**src/rtl/board_io_pkg.sv**
```systemverilog
// Shared types and constants for board-input conditioning blocks.
package board_io_pkg;

  typedef enum logic [1:0] {
    ST_LO  = 2'd0,
    CHK_HI = 2'd1,
    ST_HI  = 2'd2,
    CHK_LO = 2'd3
  } debounce_state_e;

  localparam int DEBOUNCE_10MS_100MHZ = 1_000_000;

endpackage

```
**src/rtl/board_input_conditioner_if.sv**
```systemverilog
// Pin-side input and conditioned outputs of one board input.
interface board_input_conditioner_if;
  logic pin_i;
  logic level_o;
  logic rise_o;
  logic fall_o;
  logic rst_req_o;

  modport master (
    output pin_i,
    input  level_o, rise_o, fall_o, rst_req_o
  );

  modport slave (
    input  pin_i,
    output level_o, rise_o, fall_o, rst_req_o
  );
endinterface

```
**src/rtl/board_input_conditioner_sync_ff_chain.sv**
```systemverilog
// Multi-flop synchroniser for a single asynchronous input bit.
module sync_ff_chain #(
  parameter int   STAGES    = 2,
  parameter logic RESET_VAL = 1'b0
) (
  input  logic clk_i,
  input  logic rst_i,
  input  logic d_i,
  output logic q_o
);

  (* ASYNC_REG = "TRUE" *) logic [STAGES-1:0] sync_q;

  always_ff @(posedge clk_i or posedge rst_i) begin
    if (rst_i) begin
      sync_q <= {STAGES{RESET_VAL}};
    end else begin
      sync_q <= {sync_q[STAGES-2:0], d_i};
    end
  end

  assign q_o = sync_q[STAGES-1];

endmodule

```
**src/rtl/board_input_conditioner.sv**
```systemverilog
// Synchronises, debounces and edge-detects one board pin; stretches a reset request.
module board_input_conditioner
  import board_io_pkg::*;
#(
  parameter int   SYNC_STAGES     = 2,
  parameter int   DEBOUNCE_CYCLES = DEBOUNCE_10MS_100MHZ,
  parameter int   MIN_RST_CYCLES  = 16,
  parameter logic RESET_LEVEL     = 1'b1
) (
  input  logic                      clk_i,
  input  logic                      rst_i,
  board_input_conditioner_if.slave  bus
);

  localparam int CNT_W  = $clog2(DEBOUNCE_CYCLES + 1);
  localparam int HOLD_W = $clog2(MIN_RST_CYCLES + 1);
  localparam logic [CNT_W-1:0]  CNT_LAST  = CNT_W'(DEBOUNCE_CYCLES - 1);
  localparam logic [CNT_W-1:0]  CNT_ONE   = CNT_W'(1);
  localparam logic [HOLD_W-1:0] HOLD_LOAD = HOLD_W'(MIN_RST_CYCLES);
  localparam logic [HOLD_W-1:0] HOLD_ONE  = HOLD_W'(1);
  localparam debounce_state_e   RESET_STATE = RESET_LEVEL ? ST_HI : ST_LO;

  if (SYNC_STAGES < 2 || DEBOUNCE_CYCLES < 2 || MIN_RST_CYCLES < 1) begin : g_bad_params
    $error("board_input_conditioner: illegal parameter value");
  end

  logic            sample;
  debounce_state_e state_q;
  logic [CNT_W-1:0] cnt_q;
  logic             level_q;
  logic             rise_q;
  logic             fall_q;
  logic             rst_req_q;
  logic [HOLD_W-1:0] hold_q;
  logic [HOLD_W-1:0] hold_d;
  logic             level_d;
  logic             accept_rise;
  logic             accept_fall;

  sync_ff_chain #(
    .STAGES    (SYNC_STAGES),
    .RESET_VAL (RESET_LEVEL)
  ) u_sync (
    .clk_i (clk_i),
    .rst_i (rst_i),
    .d_i   (bus.pin_i),
    .q_o   (sample)
  );

  // A change is accepted on the last sample of a full unbroken run.
  always_comb begin
    accept_rise = (state_q == CHK_HI) && sample  && (cnt_q == CNT_LAST);
    accept_fall = (state_q == CHK_LO) && !sample && (cnt_q == CNT_LAST);

    level_d = level_q;
    if (accept_rise) begin
      level_d = 1'b1;
    end else if (accept_fall) begin
      level_d = 1'b0;
    end

    hold_d = hold_q;
    if (accept_rise) begin
      hold_d = HOLD_LOAD;
    end else if (hold_q != '0) begin
      hold_d = hold_q - HOLD_ONE;
    end
  end

  always_ff @(posedge clk_i or posedge rst_i) begin
    if (rst_i) begin
      state_q <= RESET_STATE;
      cnt_q   <= '0;
      level_q <= RESET_LEVEL;
      rise_q  <= 1'b0;
      fall_q  <= 1'b0;
    end else begin
      rise_q  <= accept_rise;
      fall_q  <= accept_fall;
      level_q <= level_d;
      case (state_q)
        ST_LO: begin
          if (sample) begin
            state_q <= CHK_HI;
            cnt_q   <= CNT_ONE;
          end else begin
            cnt_q   <= '0;
          end
        end
        CHK_HI: begin
          if (!sample) begin
            state_q <= ST_LO;
            cnt_q   <= '0;
          end else if (accept_rise) begin
            state_q <= ST_HI;
            cnt_q   <= '0;
          end else begin
            cnt_q   <= cnt_q + CNT_ONE;
          end
        end
        ST_HI: begin
          if (!sample) begin
            state_q <= CHK_LO;
            cnt_q   <= CNT_ONE;
          end else begin
            cnt_q   <= '0;
          end
        end
        CHK_LO: begin
          if (sample) begin
            state_q <= ST_HI;
            cnt_q   <= '0;
          end else if (accept_fall) begin
            state_q <= ST_LO;
            cnt_q   <= '0;
          end else begin
            cnt_q   <= cnt_q + CNT_ONE;
          end
        end
        default: begin
          state_q <= RESET_STATE;
          cnt_q   <= '0;
        end
      endcase
    end
  end

  always_ff @(posedge clk_i or posedge rst_i) begin
    if (rst_i) begin
      hold_q    <= '0;
      rst_req_q <= RESET_LEVEL;
    end else begin
      hold_q    <= hold_d;
      rst_req_q <= level_d | (hold_d != '0);
    end
  end

  assign bus.level_o   = level_q;
  assign bus.rise_o    = rise_q;
  assign bus.fall_o    = fall_q;
  assign bus.rst_req_o = rst_req_q;

endmodule
```
**src/flat_wrapper.sv**
```systemverilog
// flat-port wrapper written by rule: the top's interface ports become plain ports
module board_input_conditioner_flat import board_io_pkg::*;
#(
  parameter int   SYNC_STAGES     = 2,
  parameter int   DEBOUNCE_CYCLES = DEBOUNCE_10MS_100MHZ,
  parameter int   MIN_RST_CYCLES  = 16,
  parameter logic RESET_LEVEL     = 1'b1
)
  (clk_i, rst_i, bus_pin_i, bus_level_o, bus_rise_o, bus_fall_o, bus_rst_req_o);
  board_input_conditioner_if bus_i ();
  input  logic clk_i;
  input  logic rst_i;
  input wire logic [$bits(bus_i.pin_i)-1:0] bus_pin_i;
  output wire logic [$bits(bus_i.level_o)-1:0] bus_level_o;
  output wire logic [$bits(bus_i.rise_o)-1:0] bus_rise_o;
  output wire logic [$bits(bus_i.fall_o)-1:0] bus_fall_o;
  output wire logic [$bits(bus_i.rst_req_o)-1:0] bus_rst_req_o;
  assign bus_i.pin_i = bus_pin_i;
  assign bus_level_o = bus_i.level_o;
  assign bus_rise_o = bus_i.rise_o;
  assign bus_fall_o = bus_i.fall_o;
  assign bus_rst_req_o = bus_i.rst_req_o;
  board_input_conditioner #(.SYNC_STAGES(SYNC_STAGES), .DEBOUNCE_CYCLES(DEBOUNCE_CYCLES), .MIN_RST_CYCLES(MIN_RST_CYCLES), .RESET_LEVEL(RESET_LEVEL)) u_core (.clk_i(clk_i), .rst_i(rst_i), .bus(bus_i));
endmodule
```
**config.mk**
```make
export PLATFORM = ihp-sg13g2
export DESIGN_NAME = board_input_conditioner_flat
export DESIGN_NICKNAME = d
export VERILOG_FILES = /design/src/rtl/board_io_pkg.sv /design/src/rtl/board_input_conditioner_if.sv /design/src/rtl/board_input_conditioner_sync_ff_chain.sv /design/src/rtl/board_input_conditioner.sv /design/src/flat_wrapper.sv
export SDC_FILE = /design/constraint.sdc
export NUM_CORES = 1
export LEC_CHECK = 0
export ABC_AREA = 0
export CORE_MARGIN = 20
export CORE_UTILIZATION = 39
export CTS_CLUSTER_SIZE = 4
export DETAILED_ROUTE_END_ITERATION = 6
export DONT_BUFFER_PORTS = 1
export PLACE_DENSITY = 0.66
export REMOVE_ABC_BUFFERS = 1
export SYNTH_ARGS = -nofsm -noshare
export SYNTH_HDL_FRONTEND = slang
export SYNTH_SLANG_ARGS = --single-unit
export TNS_END_PERCENT = 5
```
**constraint.sdc**
```tcl
create_clock -name clk_i -period 1.2 [get_ports clk_i]
set_input_delay 0.12 -clock clk_i [delete_from_list [all_inputs] [get_ports clk_i]]
set_output_delay 0.12 -clock clk_i [all_outputs]
set_load 0.02 [all_outputs]
```
After elaboration in Yosys (flattened, before gate mapping) --
Index checks and enable logic that the tools add are counted.
Cells by class: add/sub/neg operators 2, equal/unequal tests 8, multiplexer cells 18, bitwise logic cells 1, reductions and logical operators 9
Operators with widths (count):
- $mux W20 | 4
- $pmux W20 S4 | 1
- $add A20 B1 Y20 const B | 1
- $eq A20 B20 Y1 const B | 1
- $mux W2 | 6
- $mux W5 | 2
- $reduce_bool A5 Y1 | 2
- $pmux W2 S4 | 1
- $ne A3 B2 Y1 const B | 2
- $sub A5 B1 Y5 const B | 1
- $eq A2 B2 Y1 const B | 2
- $logic_and A1 B1 Y1 | 4
- $mux W1 | 4
- $ne A2 B2 Y1 const B | 2
- $reduce_and A4 Y1 | 1
- $eq A2 B1 Y1 const B | 1
- $logic_not A2 Y1 | 1
- $logic_not A1 Y1 | 1
- $or A1 B1 Y1 | 1
Word-level totals: flip-flop bits (word level) 33, input port bits 3, output and inout port bits 4, word-level logic and storage cells 46

Longest topological paths before layout --
Gate-level depths: netlist of the first run.
depth after elaboration 6, gate-level depth with buffers 6, mapped depth without buffers 5

Hierarchy --
A second synthesis of the first run with hierarchy kept.
Second synthesis, totals: cells, all modules 150, area total of the unflattened synthesis 2748.8 sq um
Modules (own cells, without submodules):
- board_input_conditioner | times used 1, cells an instance 145, area each 2629.0 sq um, seq. area each 1518.7 sq um
- sync_ff_chain | times used 1, cells an instance 5, area each 119.8 sq um, seq. area each 98.0 sq um

Worst setup path before layout of the first run --
No wires, ideal clock.
kind flip-flop to flip-flop, start point register u_core.cnt_q[0], end point register u_core.hold_q[4], setup time 0.117 ns, arrival 1.084 ns, required time 1.083 ns, setup slack 0.000 ns, stages on the path, launching flop included 7, path buffers 1, clock period less this slack 1.200 ns, cells stage by stage dfrbpq_1 -> and4_2 -> and3_2 -> and4_2 -> and4_1 -> buf_8 -> a21o_1
On the way: cells in the longest elaborated chain, start to end 3
RTL lines:
- from (decl) | RTL line board_input_conditioner.sv:29 | logic [CNT_W-1:0] cnt_q;
- from (signal assigned) | RTL line board_input_conditioner.sv:98 | cnt_q <= cnt_q + CNT_ONE;
- from (signal assigned) | RTL line board_input_conditioner.sv:117 | cnt_q <= cnt_q + CNT_ONE;
- $eq A20 B20 Y1 | RTL line board_input_conditioner.sv:52 | accept_rise = (state_q == CHK_HI) && sample && (cnt_q == CNT_LAST);
- $logic_and A1 B1 Y1 | RTL line board_input_conditioner.sv:52
- net u_core.accept_rise | RTL line board_input_conditioner.sv:37 | logic accept_rise;
- $mux W5 | RTL line board_input_conditioner.sv:63 | if (accept_rise) begin
- net u_core.hold_d[4] | RTL line board_input_conditioner.sv:35 | logic [HOLD_W-1:0] hold_d;
- to (signal assigned) | RTL line board_input_conditioner.sv:133 | hold_q <= hold_d;
- to (decl) | RTL line board_input_conditioner.sv:34 | logic [HOLD_W-1:0] hold_q;
The timed path passes the listed nets, and every way through them passes these cells. A chain may end at the register's enable or synchronous reset.

Worst setup path in the final report of the first run --
start point register u_core.cnt_q[3], end point register u_core.hold_q[4]
On the way: cells in the longest elaborated chain, start to end 3
RTL lines (RTL line):
- $eq A20 B20 Y1 | board_input_conditioner.sv:52
- $logic_and A1 B1 Y1 | board_input_conditioner.sv:52
- $mux W5 | board_input_conditioner.sv:63
- net u_core.hold_d[4] | board_input_conditioner.sv:35
The timed path passes the listed nets, and every way through them passes these cells.

==> results.json, run 1 <==
{
  "die_w_um": 124.1,
  "dp_hpwl_um": 2996,
  "drive_gt1_share_pct": 8.696,
  "fin_cells": 184,
  "status": "complete, but fails checks",
  "die_h_um": 124.1,
  "multi_input_area_um2": 1025,
  "cts_htree_levels": 3,
  "diodes": 0,
  "syn_area_um2": 2760,
  "path_clk_slew_ns": 0.04,
  "yosysTopAreaCell": "dfrbpq_1",
  "irDropWorstVdd_v": 0.003667,
  "cts_tree": "done",
  "yosys-top-cells-area": "dfrbpq_1 59%, xnor2_1 7.9%, nor2_1 7.1%, xor2_1 2.6%, inv_1 2.4%",
  "fp.dieArea_um2": 15410,
  "worstMarginPinSlew_ns": 0.2352,
  "violations": "negative setup slack",
  "crit_fanout": 6,
  "report.final.slew_viol_count": 0,
  "yosys.area.top_type_share_pct": 58.58,
  "clkLatencyLatePin_ns": 0.22,
  "wire_per_inst_um": 21.65,
  "crit_required_ns": 1.31,
  "finalNetCount": 182,
  "finalPower_mw": 2.090,
  "critPathArrivalTime_ns": 1.32,
  "core_area_um2": 6630,
  "hold_path.class": "input pin to async pin",
  "start_util_pct": 41.63,
  "hold_violations": 0,
  "vias_per_cell": 5.951,
  "rsz0062_at_grt": "true",
  "syn_inst": 149,
  "setup_ws_ns": -0.008913,
  "ys_warn_count": 1,
  "grt_max_degree": 9,
  "synth_cell_type_count": 27,
  "fin_skew_ns": 0.002708,
  "drv_fanout": 0,
  "dr.max_layer_used": "Metal4",
  "ys_ff_latch": 33,
  "drv_cap": 0,
  "synth_xor_area_share_pct": 10.52,
  "start_kind": "flop",
  "grt_pass1_wl_um": 6832,
  "regArea_um2": 1617,
  "nFillCells": 403,
  "dr_wl_metal3_um": 1714,
  "clk_path_buf_depth": 2,
  "dr.first_iter.drc_count": 60,
  "syn_avg_cell_area_um2": 18.52,
  "min_period_ns": 1.209,
  "area_growth_pct": 11.05,
  "tapCellCount": 0,
  "crit_path_end_kind": "flop",
  "wl_metal2_um": 2215,
  "worstSetupPathType": "flop to flop",
  "grtUsageTotal_pct": 4.056,
  "yosysSeqAreaShare_pct": 58.58,
  "ios": 7,
  "synthSimpleGateAreaFrac_pct": 22.16,
  "fmax_mhz": 827.2,
  "grt_pass1_vias": 1131,
  "finalWirelength_um": 3983,
  "cts_made_buffers": 9,
  "wl_metal4_um": 53,
  "synth.area.mux_share_pct": 1.315,
  "synth_comb_area_leader": "simple AND/OR/NAND/NOR gates",
  "grt_overflow": 0,
  "total_leakage_power_nw": 229.7,
  "vias": 1095,
  "slew_headroom_pct": 90.62,
  "antenna_found_initial": 0,
  "dp_cells": 163,
  "final-setup-viol-count": 1,
  "finalCritPeriodShare_pct": 100.7,
  "drtAntennaViolNets": 0,
  "cts.sinks": 33,
  "rows": 21,
  "clockRootBuffer": "buf_4",
  "synth-compound-area-share_pct": 3.090,
  "numPortBuffers": 0,
  "drc": 0,
  "p_per_area_nw_per_um2": 682.1,
  "dr.pass1.iters": 4,
  "hold_slack_ns": 0.1767,
  "finalWeightedCongestion": 0.4752
}
[worst max-delay path, cell delays in order (launching register included)]
cell and delay (ns):
dfrbpq_1 0.18, and4_2 0.21, and3_2 0.16, and4_2 0.22
and4_2 0.24, a21o_1 0.09
[synthesized netlist by cell type]
| library cell | count |
|---|---|
| or2_1 | 2 |
| nand4_1 | 2 |
| dfrbpq_1 | 33 |
| o21ai_1 | 2 |
| inv_1 | 12 |
| buf_8 | 1 |
| mux2_1 | 2 |
| or3_1 | 1 |
| xnor2_1 | 15 |
| nand3b_1 | 1 |
| nor2_1 | 27 |
| nor3_1 | 7 |
| a21o_1 | 1 |
| and3_1 | 2 |
| nand2b_1 | 2 |
| xor2_1 | 5 |
| buf_1 | 3 |
| a21oi_1 | 6 |
| nand2_1 | 7 |
| nor4_1 | 5 |
| or4_1 | 1 |
| nand3_1 | 5 |
| and4_1 | 1 |
| nor2b_1 | 2 |
| and3_2 | 1 |
| and4_2 | 2 |
| buf_2 | 1 |
[metrics by stage]
| stage | TNS (ns) | utilization (%) | worst slack, ns | instance area [um^2] |
|---|---|---|---|---|
| 6_report | -0.008913 | 46.22 | -0.008913 | 3065 |
| 5_1_grt | -0.1112 | 46.22 | -0.04911 | 3065 |
| 4_1_cts | 0 | 45.73 | 0.0005949 | 3032 |
| 3_5_place_dp | 0 | 42.91 | 0.0006277 | 2845 |
| 3_3_place_gp | 0 | 42.91 | 0.03742 | 2845 |
| 2_1_floorplan | -0.3141 | - | -0.09663 | 2705 |
[layer usage]
layer | global-route usage, % | vias to the layer above
Metal3 | 6.283 | 14
Metal4 | 0 | 0
Metal5 | 0 | -
Metal2 | 10.47 | 493
Metal1 | - | 588
[report_power, final]
part	switching [mW]	internal, mW	total [mW]
clock network	0.265	0.291	0.557
registers	0.00431	1.49	1.49
logic	0.0278	0.0113	0.0391
total	0.297	1.79	2.09
[placed cells by master (no fill, tap or decap), drive strengths merged, types with 6 or more instances in the layout]
cell    instances
a21oi           6
buf            32
dfrbpq         33
inv            19
nand2           7
nor2           27
nor3            7
xnor2          15
[repair_timing]
action,CTS,global route
hold endpoints to repair,1,0
hold buffers,1,0
endpoints found under the setup margin,2,10
resized for setup,1,1
setup buffers,0,4
pin swaps,1,2
[final cells by class]
type | count | area share (%)
flip-flops and latches | 33 | 52.75
multi-input cells | 99 | 33.45
repair buffers | 24 | 6.158
clock buffers | 9 | 4.263
inverters | 12 | 2.131
clock inverters | 7 | 1.243
[final timing paths]
kind,startpoint,end,slack [ns],depth (start not counted)
max,u_core.cnt_q[3],u_core.hold_q[4],-0.009,5
min,rst_i,u_core.u_sync.sync_q[0],0.18,1
max reg2reg,u_core.cnt_q[3],u_core.hold_q[4],-0.009,5
min reg2reg,u_core.u_sync.sync_q[0],u_core.u_sync.sync_q[1],0.20,0
max in group asynchronous,rst_i,u_core.cnt_q[6],0.72,2
min in group clk_i,u_core.u_sync.sync_q[0],u_core.u_sync.sync_q[1],0.20,0
[flip-flops by register name (all words and copies together), names as in the netlist]
signal,flops
u_core.bus.fall_o,1
u_core.bus.level_o,1
u_core.bus.rise_o,1
u_core.bus.rst_req_o,1
u_core.cnt_q,20
u_core.hold_q,5
u_core.state_q,2
u_core.u_sync.sync_q,2
[kinds of logic (layout without fill, tap and decap cells)]
kind of cell	after synthesis	after routing
AND/OR/NAND/NOR	68	68
flip-flops	33	33
XOR/XNOR	20	20
buffers and inverters	17	52
AO/OA/AOI/OAI	9	9
multiplexers	2	2
Note: power is estimated with default switching activity, not from simulation.
==> run 2: changes to the inputs <==
Settings changed: BUFFER_PORTS_ARGS set to -buffer_cell sg13g2_buf_1, DONT_BUFFER_PORTS 1 to unset, PLACE_DENSITY 0.66 to 0.68.
==> results.json, run 2 (synthesis gave the netlist of run 1 again) <==
{
  "top_register": "u_core.cnt_q",
  "dp_hpwl_um": 2881,
  "start_kind": "flop",
  "critPathArrivalTime_ns": 1.28,
  "startpoint": "u_core.cnt_q[2]",
  "area_growth_pct": 12.95,
  "drive_gt1_share_pct": 9.677,
  "grt_overflow": 0,
  "worstSetupPathType": "flop to flop",
  "tapCellCount": 0,
  "crit_required_ns": 1.30,
  "die_w_um": 124.1,
  "ios": 7,
  "final_common_cell": "dfrbpq_1",
  "reg2reg_from": "u_core.cnt_q[2]",
  "finalNetCount": 184,
  "grt_pass1_wl_um": 6580,
  "fp.dieArea_um2": 15410,
  "numPortBuffers": 6,
  "largest_register_ffs": 20,
  "vias": 1083,
  "finalCritPeriodShare_pct": 97.83,
  "worstMarginPinSlew_ns": 0.2303,
  "grt_pass1_vias": 1094,
  "cts_htree_levels": 3,
  "dr.first_iter.drc_count": 59,
  "drv_cap": 0,
  "wire_per_inst_um": 21.01,
  "fin_skew_ns": 0.004023,
  "cts.sinks": 33,
  "hold_path.class": "flop to flop",
  "start_util_pct": 41.63,
  "r2r-end": "u_core.hold_q[4]",
  "report.final.slew_viol_count": 0,
  "finalWeightedCongestion": 0.4698,
  "core_area_um2": 6630,
  "final-setup-viol-count": 0,
  "dp_cells": 167,
  "min_to": "u_core.u_sync.sync_q[1]",
  "cts_tree": "done",
  "diodes": 0,
  "holdPathStages": 0,
  "irDropWorstVdd_v": 0.003607,
  "status": "finished clean",
  "drtAntennaViolNets": 0,
  "crit_fanout": 6,
  "clk_path_buf_depth": 2,
  "antenna_found_initial": 0,
  "die_h_um": 124.1,
  "clockRootBuffer": "buf_4",
  "min_period_ns": 1.174,
  "hold_slack_ns": 0.1970,
  "crit_path_end_kind": "flop",
  "dr.pass1.iters": 4,
  "rsz0062_at_grt": "true",
  "drc": 0,
  "drv_fanout": 0,
  "regToRegSetupSlack_ns": 0.03,
  "final_cell_mix": "33 x dfrbpq_1, 27 x nor2_1, 22 x buf_1",
  "hold_violations": 0,
  "vias_per_cell": 5.823,
  "reg2reg_depth": 5,
  "nFillCells": 385,
  "slew_headroom_pct": 90.82,
  "p_per_area_nw_per_um2": 670.2,
  "path_clk_slew_ns": 0.04,
  "min_from": "u_core.u_sync.sync_q[0]",
  "grtUsageTotal_pct": 3.874,
  "top_regs": "u_core.cnt_q x20, u_core.hold_q x5",
  "total_leakage_power_nw": 232.1,
  "cts_made_buffers": 9,
  "finalWirelength_um": 3907,
  "grt_max_degree": 9,
  "rows": 21,
  "finalPower_mw": 2.089,
  "fin_cells": 186,
  "clkLatencyLatePin_ns": 0.22,
  "fmax_mhz": 851.8
}
-- run 2: changes by cell type in the layout (fill, tap and decap cells not counted) --
cell / before / now
buf_1: 20 / 22
buf_2: 3 / 0
buf_4: 9 / 12
nor4_1: 5 / 3
nor4_2: 0 / 2
-- run 2: metal layers --
metal   global-route usage, %  routed length, um  vias to the layer above
Metal5                      0                  0                        -
Metal4                      0                 29                        0
Metal3                  5.712               1600                       12
Metal2                  10.38               2277                      483
Metal1                      -                  -                      588
-- run 2: worst max path at each step --
stage,endpoint,slack (ns),depth (start not counted)
3_3_place_gp,u_core.hold_q[4],0.04,5
5_1_grt,u_core.hold_q[4],-0.03,5
3_5_place_dp,u_core.cnt_q[19],-0.01,5
4_1_cts,u_core.hold_q[4],0.004,5
2_1_floorplan,u_core.cnt_q[17],-0.1,5
6_report,u_core.hold_q[4],0.03,5
-- run 2: per-stage QoR --
stage	setup WS (ns)	area [um^2]	setup TNS, ns	utilization (%)
CTS	0.004301	3084	0	46.52
global route	-0.03028	3117	-0.04606	47.02
detailed placement	-0.01001	2887	-0.01001	43.54
floorplan	-0.09663	2705	-0.3141	-
global placement	0.04011	2887	0	43.54
finish	0.02606	3117	0	47.02
-- run 2: where the power goes --
part	switching (mW)	total [mW]	internal, mW
clock network	0.263	0.555	0.292
registers	0.00438	1.49	1.49
logic	0.0268	0.0401	0.0133
total	0.294	2.09	1.80
-- run 2: area by class of cell --
cell class	count	area, um^2	area share [%]
Clock buffer	9	130.6	4.191
Clock inverter	7	38.10	1.222
Inverter	12	65.32	2.095
Multi-Input combinational cell	99	1047	33.59
Sequential cell	33	1617	51.86
Timing Repair Buffer	26	219.5	7.043
-- run 2: repair_timing --
action	in CTS	in global routing
resized for setup	2	1
setup buffers	0	2
pin swaps	0	3
setup endpoints to repair	2	15
endpoints found under the hold margin	1	0
hold buffers	1	0
-- run 2: critical path, stage by stage (launching register included) --
cell and delay, ns:
dfrbpq_1 0.19, and4_2 0.20, and3_2 0.15, and4_2 0.20, and4_2 0.23, a21o_1 0.09
==> run 3: changes to the inputs <==
Clock period 1.2 ns to 1.05 ns, I/O delays scaled along.
==> results.json, run 3 (synthesis gave the netlist of run 1 again) <==
{
  "status": "complete, but fails checks",
  "violations": "negative setup slack",
  "dr.first_iter.drc_count": 34,
  "finalNetCount": 207,
  "worstMarginPinSlew_ns": 0.2463,
  "clockRootBuffer": "buf_4",
  "path_buf_inv": 0,
  "largest_register_ffs": 20,
  "drc": 0,
  "clkLatencyLatePin_ns": 0.22,
  "drive_gt1_share_pct": 15.79,
  "crit_required_ns": 1.15,
  "rsz0062_at_grt": "true",
  "top_regs": "u_core.cnt_q x20, u_core.hold_q x5",
  "setup_ws_ns": -0.1391,
  "reg2reg_depth": 5,
  "core_area_um2": 6630,
  "internal_power_mw": 2.053,
  "antenna_found_initial": 0,
  "cts_htree_levels": 3,
  "min_period_ns": 1.189,
  "drv_cap": 0,
  "worstSetupPathType": "flop to flop",
  "cpMostUsedCell": "and4_2",
  "final_util_pct": 50.77,
  "final-setup-viol-count": 22,
  "grtUsageTotal_pct": 4.115,
  "finalCritPeriodShare_pct": 113.2,
  "finalWirelength_um": 4314,
  "cts_tree": "done",
  "drv_fanout": 0,
  "diodes": 0,
  "min_from": "u_core.u_sync.sync_q[0]",
  "fp.dieArea_um2": 15410,
  "p_per_area_nw_per_um2": 713.5,
  "final_common_cell": "buf_1",
  "slew_headroom_pct": 90.18,
  "cts_made_buffers": 9,
  "dp_hpwl_um": 3105,
  "top_register": "u_core.cnt_q",
  "regToRegSetupSlack_ns": -0.14,
  "total_leakage_power_nw": 212.4,
  "tapCellCount": 0,
  "start_kind": "flop",
  "drtAntennaViolNets": 0,
  "cp_top_family": "simple AND/OR/NAND/NOR gates",
  "vias_per_cell": 5.440,
  "nFillCells": 403,
  "p_sw_mw": 0.3479,
  "crit_path_end_kind": "flop",
  "critPathArrivalTime_ns": 1.29,
  "grt_pass1_wl_um": 7041,
  "final_cell_mix": "41 x buf_1, 32 x dfrbpq_1, 23 x nor2_1",
  "wire_per_inst_um": 20.64,
  "path_clk_slew_ns": 0.04,
  "start_util_pct": 41.63,
  "holdPathStages": 0,
  "die_w_um": 124.1,
  "cts.sinks": 33,
  "crit_fanout": 6,
  "reg2reg_from": "u_core.cnt_q[1]",
  "hold_violations": 0,
  "r2r-end": "u_core.hold_q[4]",
  "swShare_pct": 14.49,
  "finalWeightedCongestion": 0.4725,
  "area_growth_pct": 21.96,
  "power_frac_clock_pct": 26.7,
  "comb_power_share_pct": 2.1,
  "clk_path_buf_depth": 2,
  "pwr-share-seq_pct": 71.2,
  "dr.pass1.iters": 4,
  "min_to": "u_core.u_sync.sync_q[1]",
  "irDropWorstVdd_v": 0.004355,
  "fin_cells": 209,
  "vias": 1137,
  "slowest_stage": "and4_2",
  "setup-tns-final_ns": -1.377,
  "grt_max_degree": 9,
  "hold_path.class": "flop to flop",
  "die_h_um": 124.1,
  "rows": 21,
  "ios": 7,
  "startpoint": "u_core.cnt_q[1]",
  "cp_cell_sequence": "and4_2 > and3_2 > and4_2 > and4_2 > a21o_1",
  "grt_pass1_vias": 1218,
  "numPortBuffers": 6,
  "grt_overflow": 0,
  "report.final.slew_viol_count": 0,
  "fmax_mhz": 841.0,
  "dp_cells": 186,
  "slowest_delay_ns": 0.24,
  "fin_skew_ns": 0.005041
}
==> run 3: worst max-delay path by stage <==
stage | to | slack [ns] | cells past startpoint
floorplan | u_core.cnt_q[17] | -0.25 | 5
global placement | u_core.hold_q[4] | -0.10 | 5
detailed placement | u_core.hold_q[4] | -0.15 | 5
CTS | u_core.hold_q[4] | -0.12 | 5
global route | u_core.hold_q[4] | -0.18 | 5
finish | u_core.hold_q[4] | -0.14 | 5
==> run 3: layout make-up <==
cell class / count / area [um^2] / area share [%]
clock inverter: 7 / 38.10 / 1.132
multi-input combinational: 99 / 1096 / 32.56
timing repair buffer: 49 / 417.3 / 12.40
sequential: 33 / 1618 / 48.09
inverter: 12 / 65.32 / 1.941
clock buffer: 9 / 130.6 / 3.881
==> run 3: timing repair <==
action / CTS / global route
hold buffers: 1 / 0
setup buffers: 4 / 2
resized for setup: 13 / 5
setup endpoints to repair: 22 / 22
endpoints found under the hold margin: 1 / 0
pin swaps: 7 / 1
==> run 3: power by group through the flow <==
| stage | clock [mW] | combinational [mW] | sequential, mW |
|---|---|---|---|
| after global routing | 0.715 | 0.0554 | 1.71 |
| final | 0.642 | 0.0499 | 1.71 |
| after CTS | 0.667 | 0.0495 | 1.71 |
| after global placement | 0 | 0.0432 | 1.73 |
| after detailed placement | 0 | 0.0456 | 1.73 |
| after floorplan | 0 | 0.0237 | 1.73 |
==> run 3: worst register-to-register path, stage delays in order (launching register included) <==
cell and delay [ns]:
dfrbpq_1 0.19, and4_2 0.20, and3_2 0.15, and4_2 0.20, and4_2 0.24, a21o_1 0.09
==> run 3: routing by layer <==
| metal | wire [um] | part of all wire [%] | track usage, % |
|---|---|---|---|
| Metal2 | 2486 | 58 | 10.50 |
| Metal3 | 1773 | 41 | 6.466 |
| Metal4 | 55 | 1.3 | 0 |
| Metal5 | 0 | 0 | 0 |
==> run 3: stage by stage <==
| stage | total power [mW] | setup slack (ns) | instance area (um^2) | hold WS, ns |
|---|---|---|---|---|
| 6_report | 2.401 | -0.1391 | 3366 | 0.2036 |
| 4_1_cts | 2.423 | -0.1230 | 3313 | 0.2052 |
| 3_3_place_gp | 1.770 | -0.1001 | 3030 | 0.1897 |
| 5_1_grt | 2.479 | -0.1815 | 3366 | 0.2136 |
| 2_1_floorplan | 1.752 | -0.2466 | 2705 | 0.1558 |
| 3_5_place_dp | 1.773 | -0.1506 | 3030 | 0.1934 |
